**src/rtl/div_pkg.sv**
```systemverilog
`default_nettype none
// ============================================================================
// Module  : div_pkg
// Purpose : Shared types for the sequential signed/unsigned divider.
//           - state_t : FSM encoding IDLE / RUN / FIX (2 bits)
//           - cnt_width(): iteration counter width, $clog2(N+1)
// Revision: 1.0  initial release
// ============================================================================
package div_pkg;

   typedef enum logic [1:0] {
      ST_IDLE = 2'd0,
      ST_RUN  = 2'd1,
      ST_FIX  = 2'd2
   } state_t;

   function automatic int cnt_width(input int n);
      return $clog2(n + 1);
   endfunction

endpackage
`default_nettype wire

```
**src/rtl/seq_div_sign_if.sv**
```systemverilog
`default_nettype none
// ============================================================================
// Module  : seq_div_sign_if
// Purpose : Request/result bundle of the sequential divider.
//   master : drives start, A (dividend), B (divisor), sn (signed mode)
//            receives busy, done, quot, rem, div_by_zero
//   slave  : the divider side of the same signals
// Revision: 1.0  initial release
// ============================================================================
interface seq_div_sign_if #(
   parameter int N = 32,
   parameter int M = 11
);
   logic         start;
   logic [N-1:0] A;
   logic [M-1:0] B;
   logic         sn;
   logic         busy;
   logic         done;
   logic [N-1:0] quot;
   logic [M-1:0] rem;
   logic         div_by_zero;

   modport master (
      output start, A, B, sn,
      input  busy, done, quot, rem, div_by_zero
   );

   modport slave (
      input  start, A, B, sn,
      output busy, done, quot, rem, div_by_zero
   );
endinterface
`default_nettype wire

```
**src/rtl/div_core_usign.sv**
```systemverilog
`default_nettype none
// ============================================================================
// Module  : div_core_usign
// Purpose : Unsigned radix-2 restoring division datapath.
//   clk, rst : clock, asynchronous active-high reset
//   load     : capture a_mag into the quotient register, clear remainder
//   step     : perform one shift / trial-subtract iteration
//   a_mag    : dividend magnitude (N bits)
//   b_mag    : divisor magnitude (M bits), must be stable during steps
//   q_mag    : quotient magnitude
//   r_mag    : remainder magnitude
// Revision: 1.0  initial release
// ============================================================================
module div_core_usign #(
   parameter int N = 32,
   parameter int M = 11
) (
   input  logic         clk,
   input  logic         rst,
   input  logic         load,
   input  logic         step,
   input  logic [N-1:0] a_mag,
   input  logic [M-1:0] b_mag,
   output logic [N-1:0] q_mag,
   output logic [M-1:0] r_mag
);

   // The quotient register starts out holding the dividend; its MSB feeds
   // the remainder each step while quotient bits fill in from the LSB.
   logic [N-1:0] q_q, q_d;
   logic [M-1:0] r_q, r_d;
   logic [M:0]   r_shift;   // M+1 bits: pre-subtract partial remainder
   logic         r_ge;
   logic [M-1:0] r_sub;

   always_comb begin
      r_shift = {r_q, q_q[N-1]};
      r_ge    = (r_shift >= {1'b0, b_mag});
      // When r_ge holds the difference is below b_mag, so M bits suffice.
      r_sub   = r_shift[M-1:0] - b_mag;
      q_d     = q_q;
      r_d     = r_q;
      if (load) begin
         q_d = a_mag;
         r_d = '0;
      end else if (step) begin
         if (r_ge) begin
            r_d = r_sub;
            q_d = {q_q[N-2:0], 1'b1};
         end else begin
            r_d = r_shift[M-1:0];
            q_d = {q_q[N-2:0], 1'b0};
         end
      end
   end

   always_ff @(posedge clk or posedge rst) begin
      if (rst) begin
         q_q <= '0;
         r_q <= '0;
      end else begin
         q_q <= q_d;
         r_q <= r_d;
      end
   end

   assign q_mag = q_q;
   assign r_mag = r_q;

endmodule
`default_nettype wire

```
**src/rtl/seq_div_sign.sv**
```systemverilog
`default_nettype none
// ============================================================================
// Module  : seq_div_sign
// Purpose : Iterative signed/unsigned divider, N-bit dividend / M-bit divisor.
//           Magnitudes are divided by div_core_usign, then one FIX cycle
//           applies C-style sign correction (truncate toward zero, remainder
//           follows the dividend). done pulses N+1 edges after start.
//   clk, rst : clock, asynchronous active-high reset
//   bus      : seq_div_sign_if.slave (start/A/B/sn in; busy/done/quot/rem/
//              div_by_zero out)
// Revision: 1.0  initial release
// ============================================================================
module seq_div_sign
   import div_pkg::*;
#(
   parameter int N = 32,
   parameter int M = 11
) (
   input  logic                 clk,
   input  logic                 rst,
   seq_div_sign_if.slave        bus
);

   localparam int CW = cnt_width(N);

   state_t         state_q, state_d;
   logic [CW-1:0]  cnt_q, cnt_d;
   logic           sa_q, sa_d;       // dividend negative
   logic           sb_q, sb_d;       // divisor negative
   logic           zero_q, zero_d;   // captured divisor was zero
   logic [M-1:0]   b_mag_q, b_mag_d;
   logic [M-1:0]   a_lo_q, a_lo_d;   // raw low dividend bits for B==0 result
   logic [N-1:0]   quot_q, quot_d;
   logic [M-1:0]   rem_q, rem_d;
   logic           dbz_q, dbz_d;
   logic           done_q, done_d;

   logic           a_neg, b_neg;
   logic [N-1:0]   a_mag;
   logic           load, step;
   logic [N-1:0]   q_mag;
   logic [M-1:0]   r_mag;

   // Operand magnitudes from the live bus; only used on the capture edge.
   always_comb begin
      a_neg = bus.sn & bus.A[N-1];
      b_neg = bus.sn & bus.B[M-1];
      a_mag = a_neg ? ('0 - bus.A) : bus.A;
   end

   assign load = (state_q == ST_IDLE) && bus.start;
   assign step = (state_q == ST_RUN);

   div_core_usign #(.N(N), .M(M)) u_core (
      .clk   (clk),
      .rst   (rst),
      .load  (load),
      .step  (step),
      .a_mag (a_mag),
      .b_mag (b_mag_q),
      .q_mag (q_mag),
      .r_mag (r_mag)
   );

   always_comb begin
      state_d = state_q;
      cnt_d   = cnt_q;
      sa_d    = sa_q;
      sb_d    = sb_q;
      zero_d  = zero_q;
      b_mag_d = b_mag_q;
      a_lo_d  = a_lo_q;
      quot_d  = quot_q;
      rem_d   = rem_q;
      dbz_d   = dbz_q;
      done_d  = 1'b0;
      case (state_q)
         ST_IDLE: begin
            if (bus.start) begin
               sa_d    = a_neg;
               sb_d    = b_neg;
               zero_d  = (bus.B == '0);
               b_mag_d = b_neg ? ('0 - bus.B) : bus.B;
               a_lo_d  = bus.A[M-1:0];
               cnt_d   = '0;
               state_d = ST_RUN;
            end
         end
         ST_RUN: begin
            cnt_d = cnt_q + 1'b1;
            if (cnt_q == CW'(N - 1)) state_d = ST_FIX;
         end
         ST_FIX: begin
            if (zero_q) begin
               quot_d = '1;
               rem_d  = a_lo_q;
            end else begin
               quot_d = (sa_q ^ sb_q) ? ('0 - q_mag) : q_mag;
               rem_d  = sa_q ? ('0 - r_mag) : r_mag;
            end
            dbz_d   = zero_q;
            done_d  = 1'b1;
            state_d = ST_IDLE;
         end
         default: state_d = ST_IDLE;
      endcase
   end

   always_ff @(posedge clk or posedge rst) begin
      if (rst) begin
         state_q <= ST_IDLE;
         cnt_q   <= '0;
         sa_q    <= 1'b0;
         sb_q    <= 1'b0;
         zero_q  <= 1'b0;
         b_mag_q <= '0;
         a_lo_q  <= '0;
         quot_q  <= '0;
         rem_q   <= '0;
         dbz_q   <= 1'b0;
         done_q  <= 1'b0;
      end else begin
         state_q <= state_d;
         cnt_q   <= cnt_d;
         sa_q    <= sa_d;
         sb_q    <= sb_d;
         zero_q  <= zero_d;
         b_mag_q <= b_mag_d;
         a_lo_q  <= a_lo_d;
         quot_q  <= quot_d;
         rem_q   <= rem_d;
         dbz_q   <= dbz_d;
         done_q  <= done_d;
      end
   end

   assign bus.busy        = (state_q != ST_IDLE);
   assign bus.done        = done_q;
   assign bus.quot        = quot_q;
   assign bus.rem         = rem_q;
   assign bus.div_by_zero = dbz_q;

endmodule
`default_nettype wire

```
**src/flat_wrapper.sv**
```systemverilog
// flat-port wrapper written by rule: the top's interface ports become plain ports
module seq_div_sign_flat import div_pkg::*;
#(
   parameter int N = 32,
   parameter int M = 11
)
  (clk, rst, bus_start, bus_A, bus_B, bus_sn, bus_busy, bus_done, bus_quot, bus_rem, bus_div_by_zero);
  seq_div_sign_if #(.N(N), .M(M)) bus_i ();
  input  logic clk;
  input  logic rst;
  input wire logic [$bits(bus_i.start)-1:0] bus_start;
  input wire logic [$bits(bus_i.A)-1:0] bus_A;
  input wire logic [$bits(bus_i.B)-1:0] bus_B;
  input wire logic [$bits(bus_i.sn)-1:0] bus_sn;
  output wire logic [$bits(bus_i.busy)-1:0] bus_busy;
  output wire logic [$bits(bus_i.done)-1:0] bus_done;
  output wire logic [$bits(bus_i.quot)-1:0] bus_quot;
  output wire logic [$bits(bus_i.rem)-1:0] bus_rem;
  output wire logic [$bits(bus_i.div_by_zero)-1:0] bus_div_by_zero;
  assign bus_i.start = bus_start;
  assign bus_i.A = bus_A;
  assign bus_i.B = bus_B;
  assign bus_i.sn = bus_sn;
  assign bus_busy = bus_i.busy;
  assign bus_done = bus_i.done;
  assign bus_quot = bus_i.quot;
  assign bus_rem = bus_i.rem;
  assign bus_div_by_zero = bus_i.div_by_zero;
  seq_div_sign #(.N(N), .M(M)) u_core (.clk(clk), .rst(rst), .bus(bus_i));
endmodule
```
**config.mk**
```make
export PLATFORM = asap7
export DESIGN_NAME = seq_div_sign_flat
export DESIGN_NICKNAME = d
export VERILOG_FILES = /design/src/rtl/div_pkg.sv /design/src/rtl/seq_div_sign_if.sv /design/src/rtl/div_core_usign.sv /design/src/rtl/seq_div_sign.sv /design/src/flat_wrapper.sv
export SDC_FILE = /design/constraint.sdc
export NUM_CORES = 1
export LEC_CHECK = 0
export BUFFER_PORTS_ARGS = -buffer_cell BUFx4_ASAP7_75t_R
export CAP_MARGIN = 20
export CORE_MARGIN = 1
export CORE_UTILIZATION = 60
export CORNER = WC
export DETAILED_ROUTE_END_ITERATION = 10
export GPL_TIMING_DRIVEN = 0
export PLACE_DENSITY = 0.82
export SLEW_MARGIN = 20
export SYNTH_ARGS = -nofsm -noshare
export SYNTH_HDL_FRONTEND = slang
export SYNTH_SLANG_ARGS = --single-unit
```
**constraint.sdc**
```tcl
# times in ps, capacitances in fF
create_clock -name clk -period 800 [get_ports clk]
set_clock_uncertainty 5 [all_clocks]
set_input_delay 200 -clock clk [delete_from_list [all_inputs] [get_ports clk]]
set_output_delay 200 -clock clk [all_outputs]
set_load 5 [all_outputs]
```
==> results.sh, run 1 <==
export IMPL_hpwl_mm=1.957
export IMPL_drc_errors=0
export IMPL_synth_avg_cell_area_um2=0.1435
export IMPL_gr_total_overflow=0
export IMPL_ys_ff_latch=121
export IMPL_rsz0062_at_grt="false"
export IMPL_layout_common_cells="DFFASRHQNx1 (121), TIEHIx1 (121), BUFx4 (93), INVx1 (82), AO21x1 (73)"
export IMPL_start_util_pct=61.23
export IMPL_yosysWarnings=1
export IMPL_period_share_pct=78.99
export IMPL_cts_resized=0
export IMPL_crit_end="u_core.u_core.q_mag[31]"
export IMPL_stdcell_area_um2=141.9
export IMPL_nNetsFinal=1105
export IMPL_gr_usage_all_layers_pct=11.91
export IMPL_grt_max_degree=34
export IMPL_port_buffers=92
export IMPL_tritoncts="done"
export IMPL_gp_congestion=0.5754
export IMPL_grt_pass1_wl_mm=3.967
export IMPL_die_area_um2=256.6
export IMPL_r2r_start="u_core.u_core.r_mag[0]"
export IMPL_p_leak_nw=1535
export IMPL_fin_tns_setup_ps=0
export IMPL_rrSetupSlack_ps=183
export IMPL_whs_path_depth=1
export IMPL_status="completed"
export IMPL_crit_path_max_incr_delay_ps=100
export IMPL_worstPathArrival_ps=707
export IMPL_dpl_instance_area_um2=136.8
export IMPL_drt_wl_total_mm=2.480
export IMPL_clock_sinks=121
export IMPL_peakVddDrop_mv=2.774
export IMPL_critPathCaptureType="flop"
export IMPL_path_cells="BUFx4 > OR5x2 > OR4x2 > OR4x2 > OR5x1 > OR3x1 > AO21x1 > OAI21x1"
export IMPL_worst_path_max_delay_cell="OR5x2"
export IMPL_reg2regPathDepth=7
export IMPL_final_cell_count_no_fill=1172
export IMPL_syn_inst=822
export IMPL_worstMarginPinSlew_ps=144.1
export IMPL_ys_seq_area_share_pct=38.90
export IMPL_htree_levels=4
export IMPL_hold_violations=0
export IMPL_cp_start_kind="primary input"
export IMPL_p_per_area_nw_per_um2=7439
export IMPL_slew_violations=0
export IMPL_multiInputGateArea_um2=64.56
export IMPL_core_area_um2=192.6
export IMPL_area_growth_pct=20.31
export IMPL_chipWidth_um=16.02
export IMPL_post_cts_setup_buffer_count=0
export IMPL_postRouteAntennaNets=0
export IMPL_vias=8732
export IMPL_drive_gt1_share_pct=38.79
export IMPL_root_buffer="BUFx4"
export IMPL_cts_buffers=17
export IMPL_path_class="primary input to flop"
export IMPL_final_min_clock_period_ps=631.9
export IMPL_setup_violations=0
export IMPL_startpoint="bus_A[3]"
export IMPL_yosysUniqueCellTypes=38
export IMPL_crit_fanout=6
export IMPL_hp_class="flop to flop"
export IMPL_clock_path_buffers=2
export IMPL_syn_area_um2=117.9
export IMPL_grt_pass1_vias=7814
export IMPL_reg2reg_to="u_core.u_core.r_mag[10]"
export IMPL_diodes=0
export IMPL_clkLatencyLatePin_ps=123
export IMPL_n_fill_cell=1019
export IMPL_cp_top_family="simple AND/OR/NAND/NOR gates"
export IMPL_hold_buffers=0
export IMPL_die_h_um=16.02
export IMPL_timing_fmax_mhz=1582
export IMPL_required_ps=875
export IMPL_row_count=51
export IMPL_dp_cells=1140
export IMPL_path_common_cell="OR4x2"
export IMPL_io_pins=93
export IMPL_cp_buffers_inverters=1
export IMPL_regArea_um2=45.87
export IMPL_drtIter0Drc=213
export IMPL_dr_pass1_iters=4
export IMPL_routedWlPerCell_um=2.116
export IMPL_maxCapViolCount=0
export IMPL_worstSetupPathDepth=8
export IMPL_clk_pin_slew_ps=21
export IMPL_slew_headroom_pct=54.96
export IMPL_via_per_inst=7.451
==> sequential cells by signal (all words and copies together), names as in the netlist <==
| name | flops |
|---|---|
| u_core.bus.quot | 32 |
| u_core.u_core.q_mag | 32 |
| u_core.a_lo_q | 11 |
| u_core.b_mag_q | 11 |
| u_core.bus.rem | 11 |
| u_core.u_core.r_mag | 11 |
| u_core.cnt_q | 6 |
| u_core.state_q | 2 |
| u_core.bus.div_by_zero | 1 |
| u_core.bus.done | 1 |
| u_core.sa_q | 1 |
| u_core.sb_q | 1 |
| u_core.zero_q | 1 |
==> how the worst min path moves through the flow <==
stage	startpoint	to	slack (ps)
detailed placement	u_core.bus.quot[7]	u_core.bus.quot[7]	79
floorplan	u_core.bus.quot[1]	u_core.bus.quot[1]	75
global placement	u_core.bus.quot[24]	u_core.bus.quot[24]	78
finish	u_core.bus.quot[10]	u_core.bus.quot[10]	77
global route	u_core.bus.quot[23]	u_core.bus.quot[23]	81
CTS	u_core.bus.quot[7]	u_core.bus.quot[7]	79
==> per-stage QoR <==
step	hold WS (ps)	total power, W	setup slack [ps]	util (%)
detailed placement	78.64	0.0009019	50.08	71.03
CTS	78.55	0.001052	172.9	73.67
finish	77.48	0.001055	168.1	73.67
floorplan	75.17	0.0008124	21.90	-
global route	80.82	0.001090	157.7	73.67
global placement	77.69	0.0008944	-165.0	70.38
==> worst register-to-register path: cells and delay by family, from the launching register on <==
kind	cells	stage delay (ps)
AO/OA/AOI/OAI	2	140
adder cells (fa/ha/maj)	2	116
flip-flops	1	137
AND/OR/NAND/NOR	3	208
==> where the power goes <==
group	leakage, nW	switching [W]	internal, W
logic	1160	0.000279	0.000344
clock network	99.6	0.0000597	0.0000909
registers	272	0.0000700	0.000210
==> layer usage <==
metal	share of wire, %	wire length [um]	track usage [%]
M2	37	921	30.01
M3	49	1212	23.37
M4	12	297	2.253
M5	2.0	50	2.700
M6	0	0	0
M7	0	0	0
==> cells in the mapped netlist <==
master       number  share of area [%]
AOI211x1          4               0.59
OR2x4             2               0.20
OR4x1             9               0.78
AND3x1           26                1.9
AO32x1            8               0.79
OR3x1            37                2.7
FAx1              1               0.17
NAND2x1          49                3.6
OA211x2          25                2.5
INVx1            83                3.1
BUFx8             1               0.15
OR2x2            20                1.5
AO22x1            5               0.56
AO221x1           7               0.87
OR4x2             6               0.59
AO21x1           73                5.4
AO31x2            4               0.79
MAJx2             2               0.22
OR5x1             1              0.099
OAI22x1          22                2.7
XOR2x2           23                3.1
TIEHIx1           1              0.037
AND5x1            6               0.59
NOR3x1            3               0.41
AND2x2           22                1.6
OA221x2           1               0.20
AO21x2            1              0.087
BUFx2            50                3.1
XNOR2x2          69                9.4
AND4x1            8               0.69
NOR2x1           20                1.5
OA21x2           58                5.0
OA31x2            1               0.19
OAI21x1          15                1.5
OR5x2             1               0.11
AOI21x1          12                1.2
AOI22x1          25                3.1
DFFASRHQNx1     121                 39
==> logic make-up (layout without fill, tap and decap cells) <==
family / count (synthesis) / in the layout / synth area share [%]
buf+inv: 134 / 262 / 6.318
compound gates: 261 / 261 / 25.46
other cells: 1 / 121 / 0.03709
xor+xnor: 92 / 92 / 12.51
fa+ha+maj: 3 / 3 / 0.3956
flops: 121 / 121 / 38.90
simple gates: 210 / 210 / 16.38
==> area by class of cell <==
cell class | instances | share of cell area [%]
multi-input combinational | 566 | 45.50
timing repair buffer | 96 | 7.481
clock buffer | 22 | 3.032
tap | 102 | 2.096
buffer | 51 | 2.692
clock inverter | 10 | 0.5447
sequential | 121 | 32.33
tie | 121 | 3.730
inverter | 83 | 2.590
(Power assumes the default switching activity.)
==> inputs of run 2 (changes only) <==
Settings changed: CORE_UTILIZATION 60 to 54, PLACE_DENSITY 0.82 to 0.78.
Clock period 800 ps to 510 ps, I/O delays scaled along.
==> run 2 against run 1 <==
Net effect: combinational power is 65% higher; clock power increased by 56%; highest routed layer unchanged; wire length increased by 2.9%; global-route usage down 0.71 points; sequential power increased by 51%; sequential share of layout area decreased by 0.74 points; via count increased by 0.17%; non-clock buffer count increased by 26; hold slack worse by 53 ps; the flow now finishes with violations (setup timing); register-to-register slack got worse by 200 ps.
==> results.sh, run 2 (synthesis results as in run 1) <==
export IMPL_start_util_pct=54.86
export IMPL_drive_gt1_share_pct=40.82
export IMPL_rsz0062_at_grt="true"
export IMPL_setup_violations=7
export IMPL_fin_tns_setup_ps=-58.35
export IMPL_final_min_clock_period_ps=529.1
export IMPL_crit_fanout=3
export IMPL_timing_fmax_mhz=1890
export IMPL_htree_levels=4
export IMPL_drt_wl_total_mm=2.551
export IMPL_maxCapViolCount=0
export IMPL_die_h_um=16.78
export IMPL_fin_util_pct=67.55
export IMPL_postRouteAntennaNets=0
export IMPL_violations="setup timing"
export IMPL_diodes=0
export IMPL_clock_path_buffers=2
export IMPL_status="finished, violations left"
export IMPL_hpwl_mm=1.977
export IMPL_hold_buffers=0
export IMPL_grt_max_degree=46
export IMPL_routedWlPerCell_um=2.121
export IMPL_cp_top_family="compound AO/OA/AOI/OAI gates"
export IMPL_setup_ws_ps=-19.13
export IMPL_gr_total_overflow=0
export IMPL_cts_buffers=17
export IMPL_critPathCaptureType="flop"
export IMPL_p_leak_nw=1590
export IMPL_layout_common_cells="DFFASRHQNx1 (121), TIEHIx1 (121), BUFx4 (88), INVx1 (80), AO21x1 (73)"
export IMPL_whs_ps=24.73
export IMPL_area_growth_pct=23.12
export IMPL_row_count=54
export IMPL_slew_violations=0
export IMPL_chipWidth_um=16.78
export IMPL_clk_pin_slew_ps=22
export IMPL_port_buffers=92
export IMPL_nNetsFinal=1131
export IMPL_p_per_area_nw_per_um2=11640
export IMPL_dr_pass1_iters=4
export IMPL_required_ps=589
export IMPL_vias=8747
export IMPL_drc_errors=0
export IMPL_cp_start_kind="flop"
export IMPL_root_buffer="BUFx4"
export IMPL_grt_pass1_wl_mm=4.035
export IMPL_clock_sinks=121
export IMPL_io_pins=93
export IMPL_gr_usage_all_layers_pct=11.19
export IMPL_path_cells="INVx1 > AND2x2 > FAx1 > MAJx2 > OA211x2 > BUFx3 > OA21x2 > OR4x1 > XNOR2x2 > OAI22x1"
export IMPL_path_class="flop to flop"
export IMPL_core_area_um2=214.9
export IMPL_die_area_um2=281.5
export IMPL_gp_congestion=0.5600
export IMPL_worstPathArrival_ps=608
export IMPL_cp_buffers_inverters=2
export IMPL_peakVddDrop_mv=4.001
export IMPL_hp_class="primary input to async pin"
export IMPL_via_per_inst=7.271
export IMPL_worst_path_max_delay_cell="DFFASRHQNx1"
export IMPL_drtIter0Drc=151
export IMPL_hold_violations=0
export IMPL_worstMarginPinSlew_ps=146.0
export IMPL_crit_path_max_incr_delay_ps=92
export IMPL_tritoncts="done"
export IMPL_grt_pass1_vias=7887
export IMPL_period_share_pct=103.8
export IMPL_slew_headroom_pct=54.39
export IMPL_clkLatencyLatePin_ps=124
-- run 2: cell count changes in the layout (fill, tap and decap cells not counted), sizes merged --
cell and delta:
INV -5, BUF +30
-- run 2: final timing paths --
| path | start | to | slack (ps) | cells past startpoint |
|---|---|---|---|---|
| setup / recovery | u_core.b_mag_q[0] | u_core.u_core.r_mag[8] | -19 | 10 |
| max in group asynchronous | rst | u_core.b_mag_q[5] | 293 | 4 |
| hold / removal | rst | u_core.bus.rem[1] | 25 | 2 |
| hold reg to reg | u_core.bus.quot[12] | u_core.bus.quot[12] | 78 | 1 |
| setup reg to reg | u_core.b_mag_q[0] | u_core.u_core.r_mag[8] | -19 | 10 |
| min in group clk | bus_A[2] | u_core.a_lo_q[2] | 32 | 2 |
-- run 2: stage by stage --
step                      worst slack (ps)  cell area [um^2]  power (W)  instances
after global routing                -32.94             145.2   0.001748       1203
after CTS                           -19.49             144.4   0.001673       1197
final                               -19.13             145.2   0.001689       1203
after global placement              -153.6             136.1   0.001409       1142
after detailed placement            -155.3             137.1   0.001421       1144
after floorplan                     -87.52             123.6   0.001280        942
-- run 2: cell type report --
cell class,instances,area (um^2)
fill,1123,69.75
multi-input combinational,566,65.14
sequential,121,45.87
timing repair buffer,125,13.25
tie,121,5.293
clock buffer,26,4.695
inverter,83,3.732
buffer,48,3.660
tap,108,3.149
clock inverter,5,0.3937
-- run 2: what timing repair did --
item / CTS / global route
setup endpoints to repair: 26 / 14
pin swaps: 16 / 10
setup buffers: 25 / 6
cloned: 0 / 0
gates resized for setup: 16 / 7
endpoints found under the hold margin: 0 / 0
-- run 2: worst reg2reg max path: stages, from the launching register on --
cell and delay (ps):
DFFASRHQNx1 92, INVx1 25, AND2x2 37, FAx1 32
MAJx2 52, OA211x2 58, BUFx3 34, OA21x2 35
OR4x1 54, XNOR2x2 44, OAI22x1 21
-- run 2: report_power, final --
group / internal (W) / switching (W) / total [W] / leakage (nW)
registers: 0.000330 / 0.0000939 / 0.000424 / 272
logic: 0.000565 / 0.000464 / 0.00103 / 1220
clock network: 0.000149 / 0.0000862 / 0.000235 / 100
total: 0.00104 / 0.000644 / 0.00169 / 1590
-- run 2: metal layers --
| layer | up-vias | global-route usage [%] | part of all wire [%] | wire length, um |
|---|---|---|---|---|
| M2 | 4860 | 26.51 | 37 | 939 |
| M3 | 556 | 22.86 | 51 | 1290 |
| M4 | 74 | 2.656 | 10 | 256 |
| M6 | 0 | 0 | 0 | 0 |
| M1 | 3257 | - | - | - |
| M5 | 0 | 2.737 | 2.6 | 66 |
| M7 | - | 0 | 0 | 0 |
==> inputs of run 3 (changes only) <==
Settings changed: PLACE_DENSITY 0.78 to 0.79.
==> run 3 against run 2 <==
Net effect: the flow still finishes with violations (setup timing); clock power is essentially flat; power grew 0.58%; flip-flop and latch count is the same; wire length grew 1.7%; fmax shrank 1.1%; largest power group unchanged; highest routed layer unchanged.
==> results.sh, run 3 (synthesis results as in run 1) <==
export IMPL_hpwl_mm=1.960
export IMPL_required_ps=595
export IMPL_layout_common_cells="DFFASRHQNx1 (121), TIEHIx1 (121), BUFx4 (86), INVx1 (80), BUFx2 (74)"
export IMPL_area_growth_pct=23.34
export IMPL_crit_fanout=7
export IMPL_reg2regPathDepth=11
export IMPL_chipWidth_um=16.78
export IMPL_via_per_inst=7.273
export IMPL_io_pins=93
export IMPL_n_fill_cell=1127
export IMPL_die_h_um=16.78
export IMPL_tritoncts="done"
export IMPL_rsz0062_at_grt="true"
export IMPL_peakVddDrop_mv=3.925
export IMPL_gp_congestion=0.5543
export IMPL_rrSetupSlack_ps=-25
export IMPL_drc_errors=0
export IMPL_postRouteAntennaNets=0
export IMPL_fin_util_pct=67.67
export IMPL_setup_ws_ps=-24.88
export IMPL_worstPathArrival_ps=620
export IMPL_clock_sinks=121
export IMPL_violations="setup timing"
export IMPL_slew_violations=0
export IMPL_clock_path_buffers=2
export IMPL_clkLatencyLatePin_ps=126
export IMPL_dr_pass1_iters=3
export IMPL_timing_fmax_mhz=1870
export IMPL_grt_pass1_vias=7989
export IMPL_p_per_area_nw_per_um2=11680
export IMPL_grtUsagem2_pct=26.25
export IMPL_gr_total_overflow=0
export IMPL_diodes=0
export IMPL_slew_headroom_pct=55.30
export IMPL_busiest_layer="M2"
export IMPL_routedWlPerCell_um=2.150
export IMPL_reg2reg_to="u_core.u_core.r_mag[0]"
export IMPL_fin_tns_setup_ps=-114.2
export IMPL_drtIter0Drc=173
export IMPL_p_leak_nw=1594
export IMPL_cts_buffers=17
export IMPL_r2r_start="u_core.b_mag_q[0]"
export IMPL_die_area_um2=281.5
export IMPL_core_area_um2=214.9
export IMPL_grt_max_degree=49
export IMPL_start_util_pct=54.86
export IMPL_hold_violations=0
export IMPL_worstMarginPinSlew_ps=143.1
export IMPL_use_m3_pct=23.24
export IMPL_root_buffer="BUFx4"
export IMPL_grt_pass1_wl_mm=4.065
export IMPL_startpoint="u_core.b_mag_q[0]"
export IMPL_status="finished, violations left"
export IMPL_hp_class="primary input to async pin"
export IMPL_whs_ps=24.87
export IMPL_maxCapViolCount=0
export IMPL_path_class="flop to flop"
export IMPL_vias=8779
export IMPL_cp_start_kind="flop"
export IMPL_drive_gt1_share_pct=41.04
export IMPL_final_min_clock_period_ps=534.9
export IMPL_gr_usage_all_layers_pct=11.28
export IMPL_setup_violations=9
export IMPL_clk_pin_slew_ps=22
export IMPL_critPathCaptureType="flop"
export IMPL_htree_levels=4
export IMPL_port_buffers=92
export IMPL_gr_usage_m4_pct=2.879
export IMPL_nNetsFinal=1135
export IMPL_period_share_pct=104.9
export IMPL_drt_wl_total_mm=2.595
export IMPL_row_count=54
[run 3: cell types whose count changed in the layout (fill, tap and decap cells not counted), sizes merged]
| cell | delta |
|---|---|
| INV | +4 |
[run 3: stage by stage]
| step | worst slack (ps) | power, W | cell area [um^2] | cells |
|---|---|---|---|---|
| after detailed placement | -151.1 | 0.001421 | 137.1 | 1144 |
| after CTS | -21.25 | 0.001678 | 144.6 | 1199 |
| after global routing | -39.17 | 0.001755 | 145.5 | 1207 |
| after floorplan | -87.52 | 0.001280 | 123.6 | 942 |
| final | -24.88 | 0.001699 | 145.5 | 1207 |
| after global placement | -151.3 | 0.001408 | 136.1 | 1142 |
[run 3: metal layers]
layer	part of all wire [%]	wire [um]
M3	50	1305
M7	0	0
M5	2.8	72
M6	0	0
M4	11	279
M2	36	938
[run 3: worst max-delay path by stage]
stage | end | depth (start not counted) | slack, ps
finish | u_core.u_core.r_mag[0] | 11 | -25
global route | u_core.u_core.r_mag[0] | 11 | -39
CTS | u_core.u_core.r_mag[9] | 11 | -21
detailed placement | u_core.u_core.q_mag[30] | 8 | -151
global placement | u_core.u_core.q_mag[30] | 8 | -151
floorplan | u_core.u_core.q_mag[30] | 7 | -88
[run 3: cell type report]
class	count	area, um^2	area share [%]
clock buffers	22	4.199	2.887
tie cells	121	5.293	3.639
multi-input cells	566	65.14	44.79
repair buffers	129	13.66	9.393
flip-flops and latches	121	45.87	31.54
clock inverters	9	0.7727	0.5313
well taps	108	3.149	2.165
plain buffers	48	3.630	2.496
inverters	83	3.732	2.566
[run 3: power by group]
group / switching (W) / internal [W] / total (W)
Sequential: 0.0000927 / 0.000330 / 0.000423
Clock: 0.0000931 / 0.000139 / 0.000233
Combinational: 0.000471 / 0.000571 / 0.00104
Total: 0.000657 / 0.00104 / 0.00170
[run 3: what timing repair did]
item | 4_1_cts | 5_1_grt
setup buffers | 26 | 9
pin swaps | 16 | 13
endpoints found under the setup margin | 26 | 15
hold buffers | 0 | 0
resized for setup | 21 | 4
[run 3: critical path, cell delays in order (launching register included)]
cell,delay (ps)
DFFASRHQNx1,89
INVx1,22
AND2x2,36
FAx1,42
MAJx2,51
OA211x2,48
AOI211x1,23
BUFx6f,40
BUFx6f,28
OR3x1,42
XNOR2x2,45
AO21x1,27
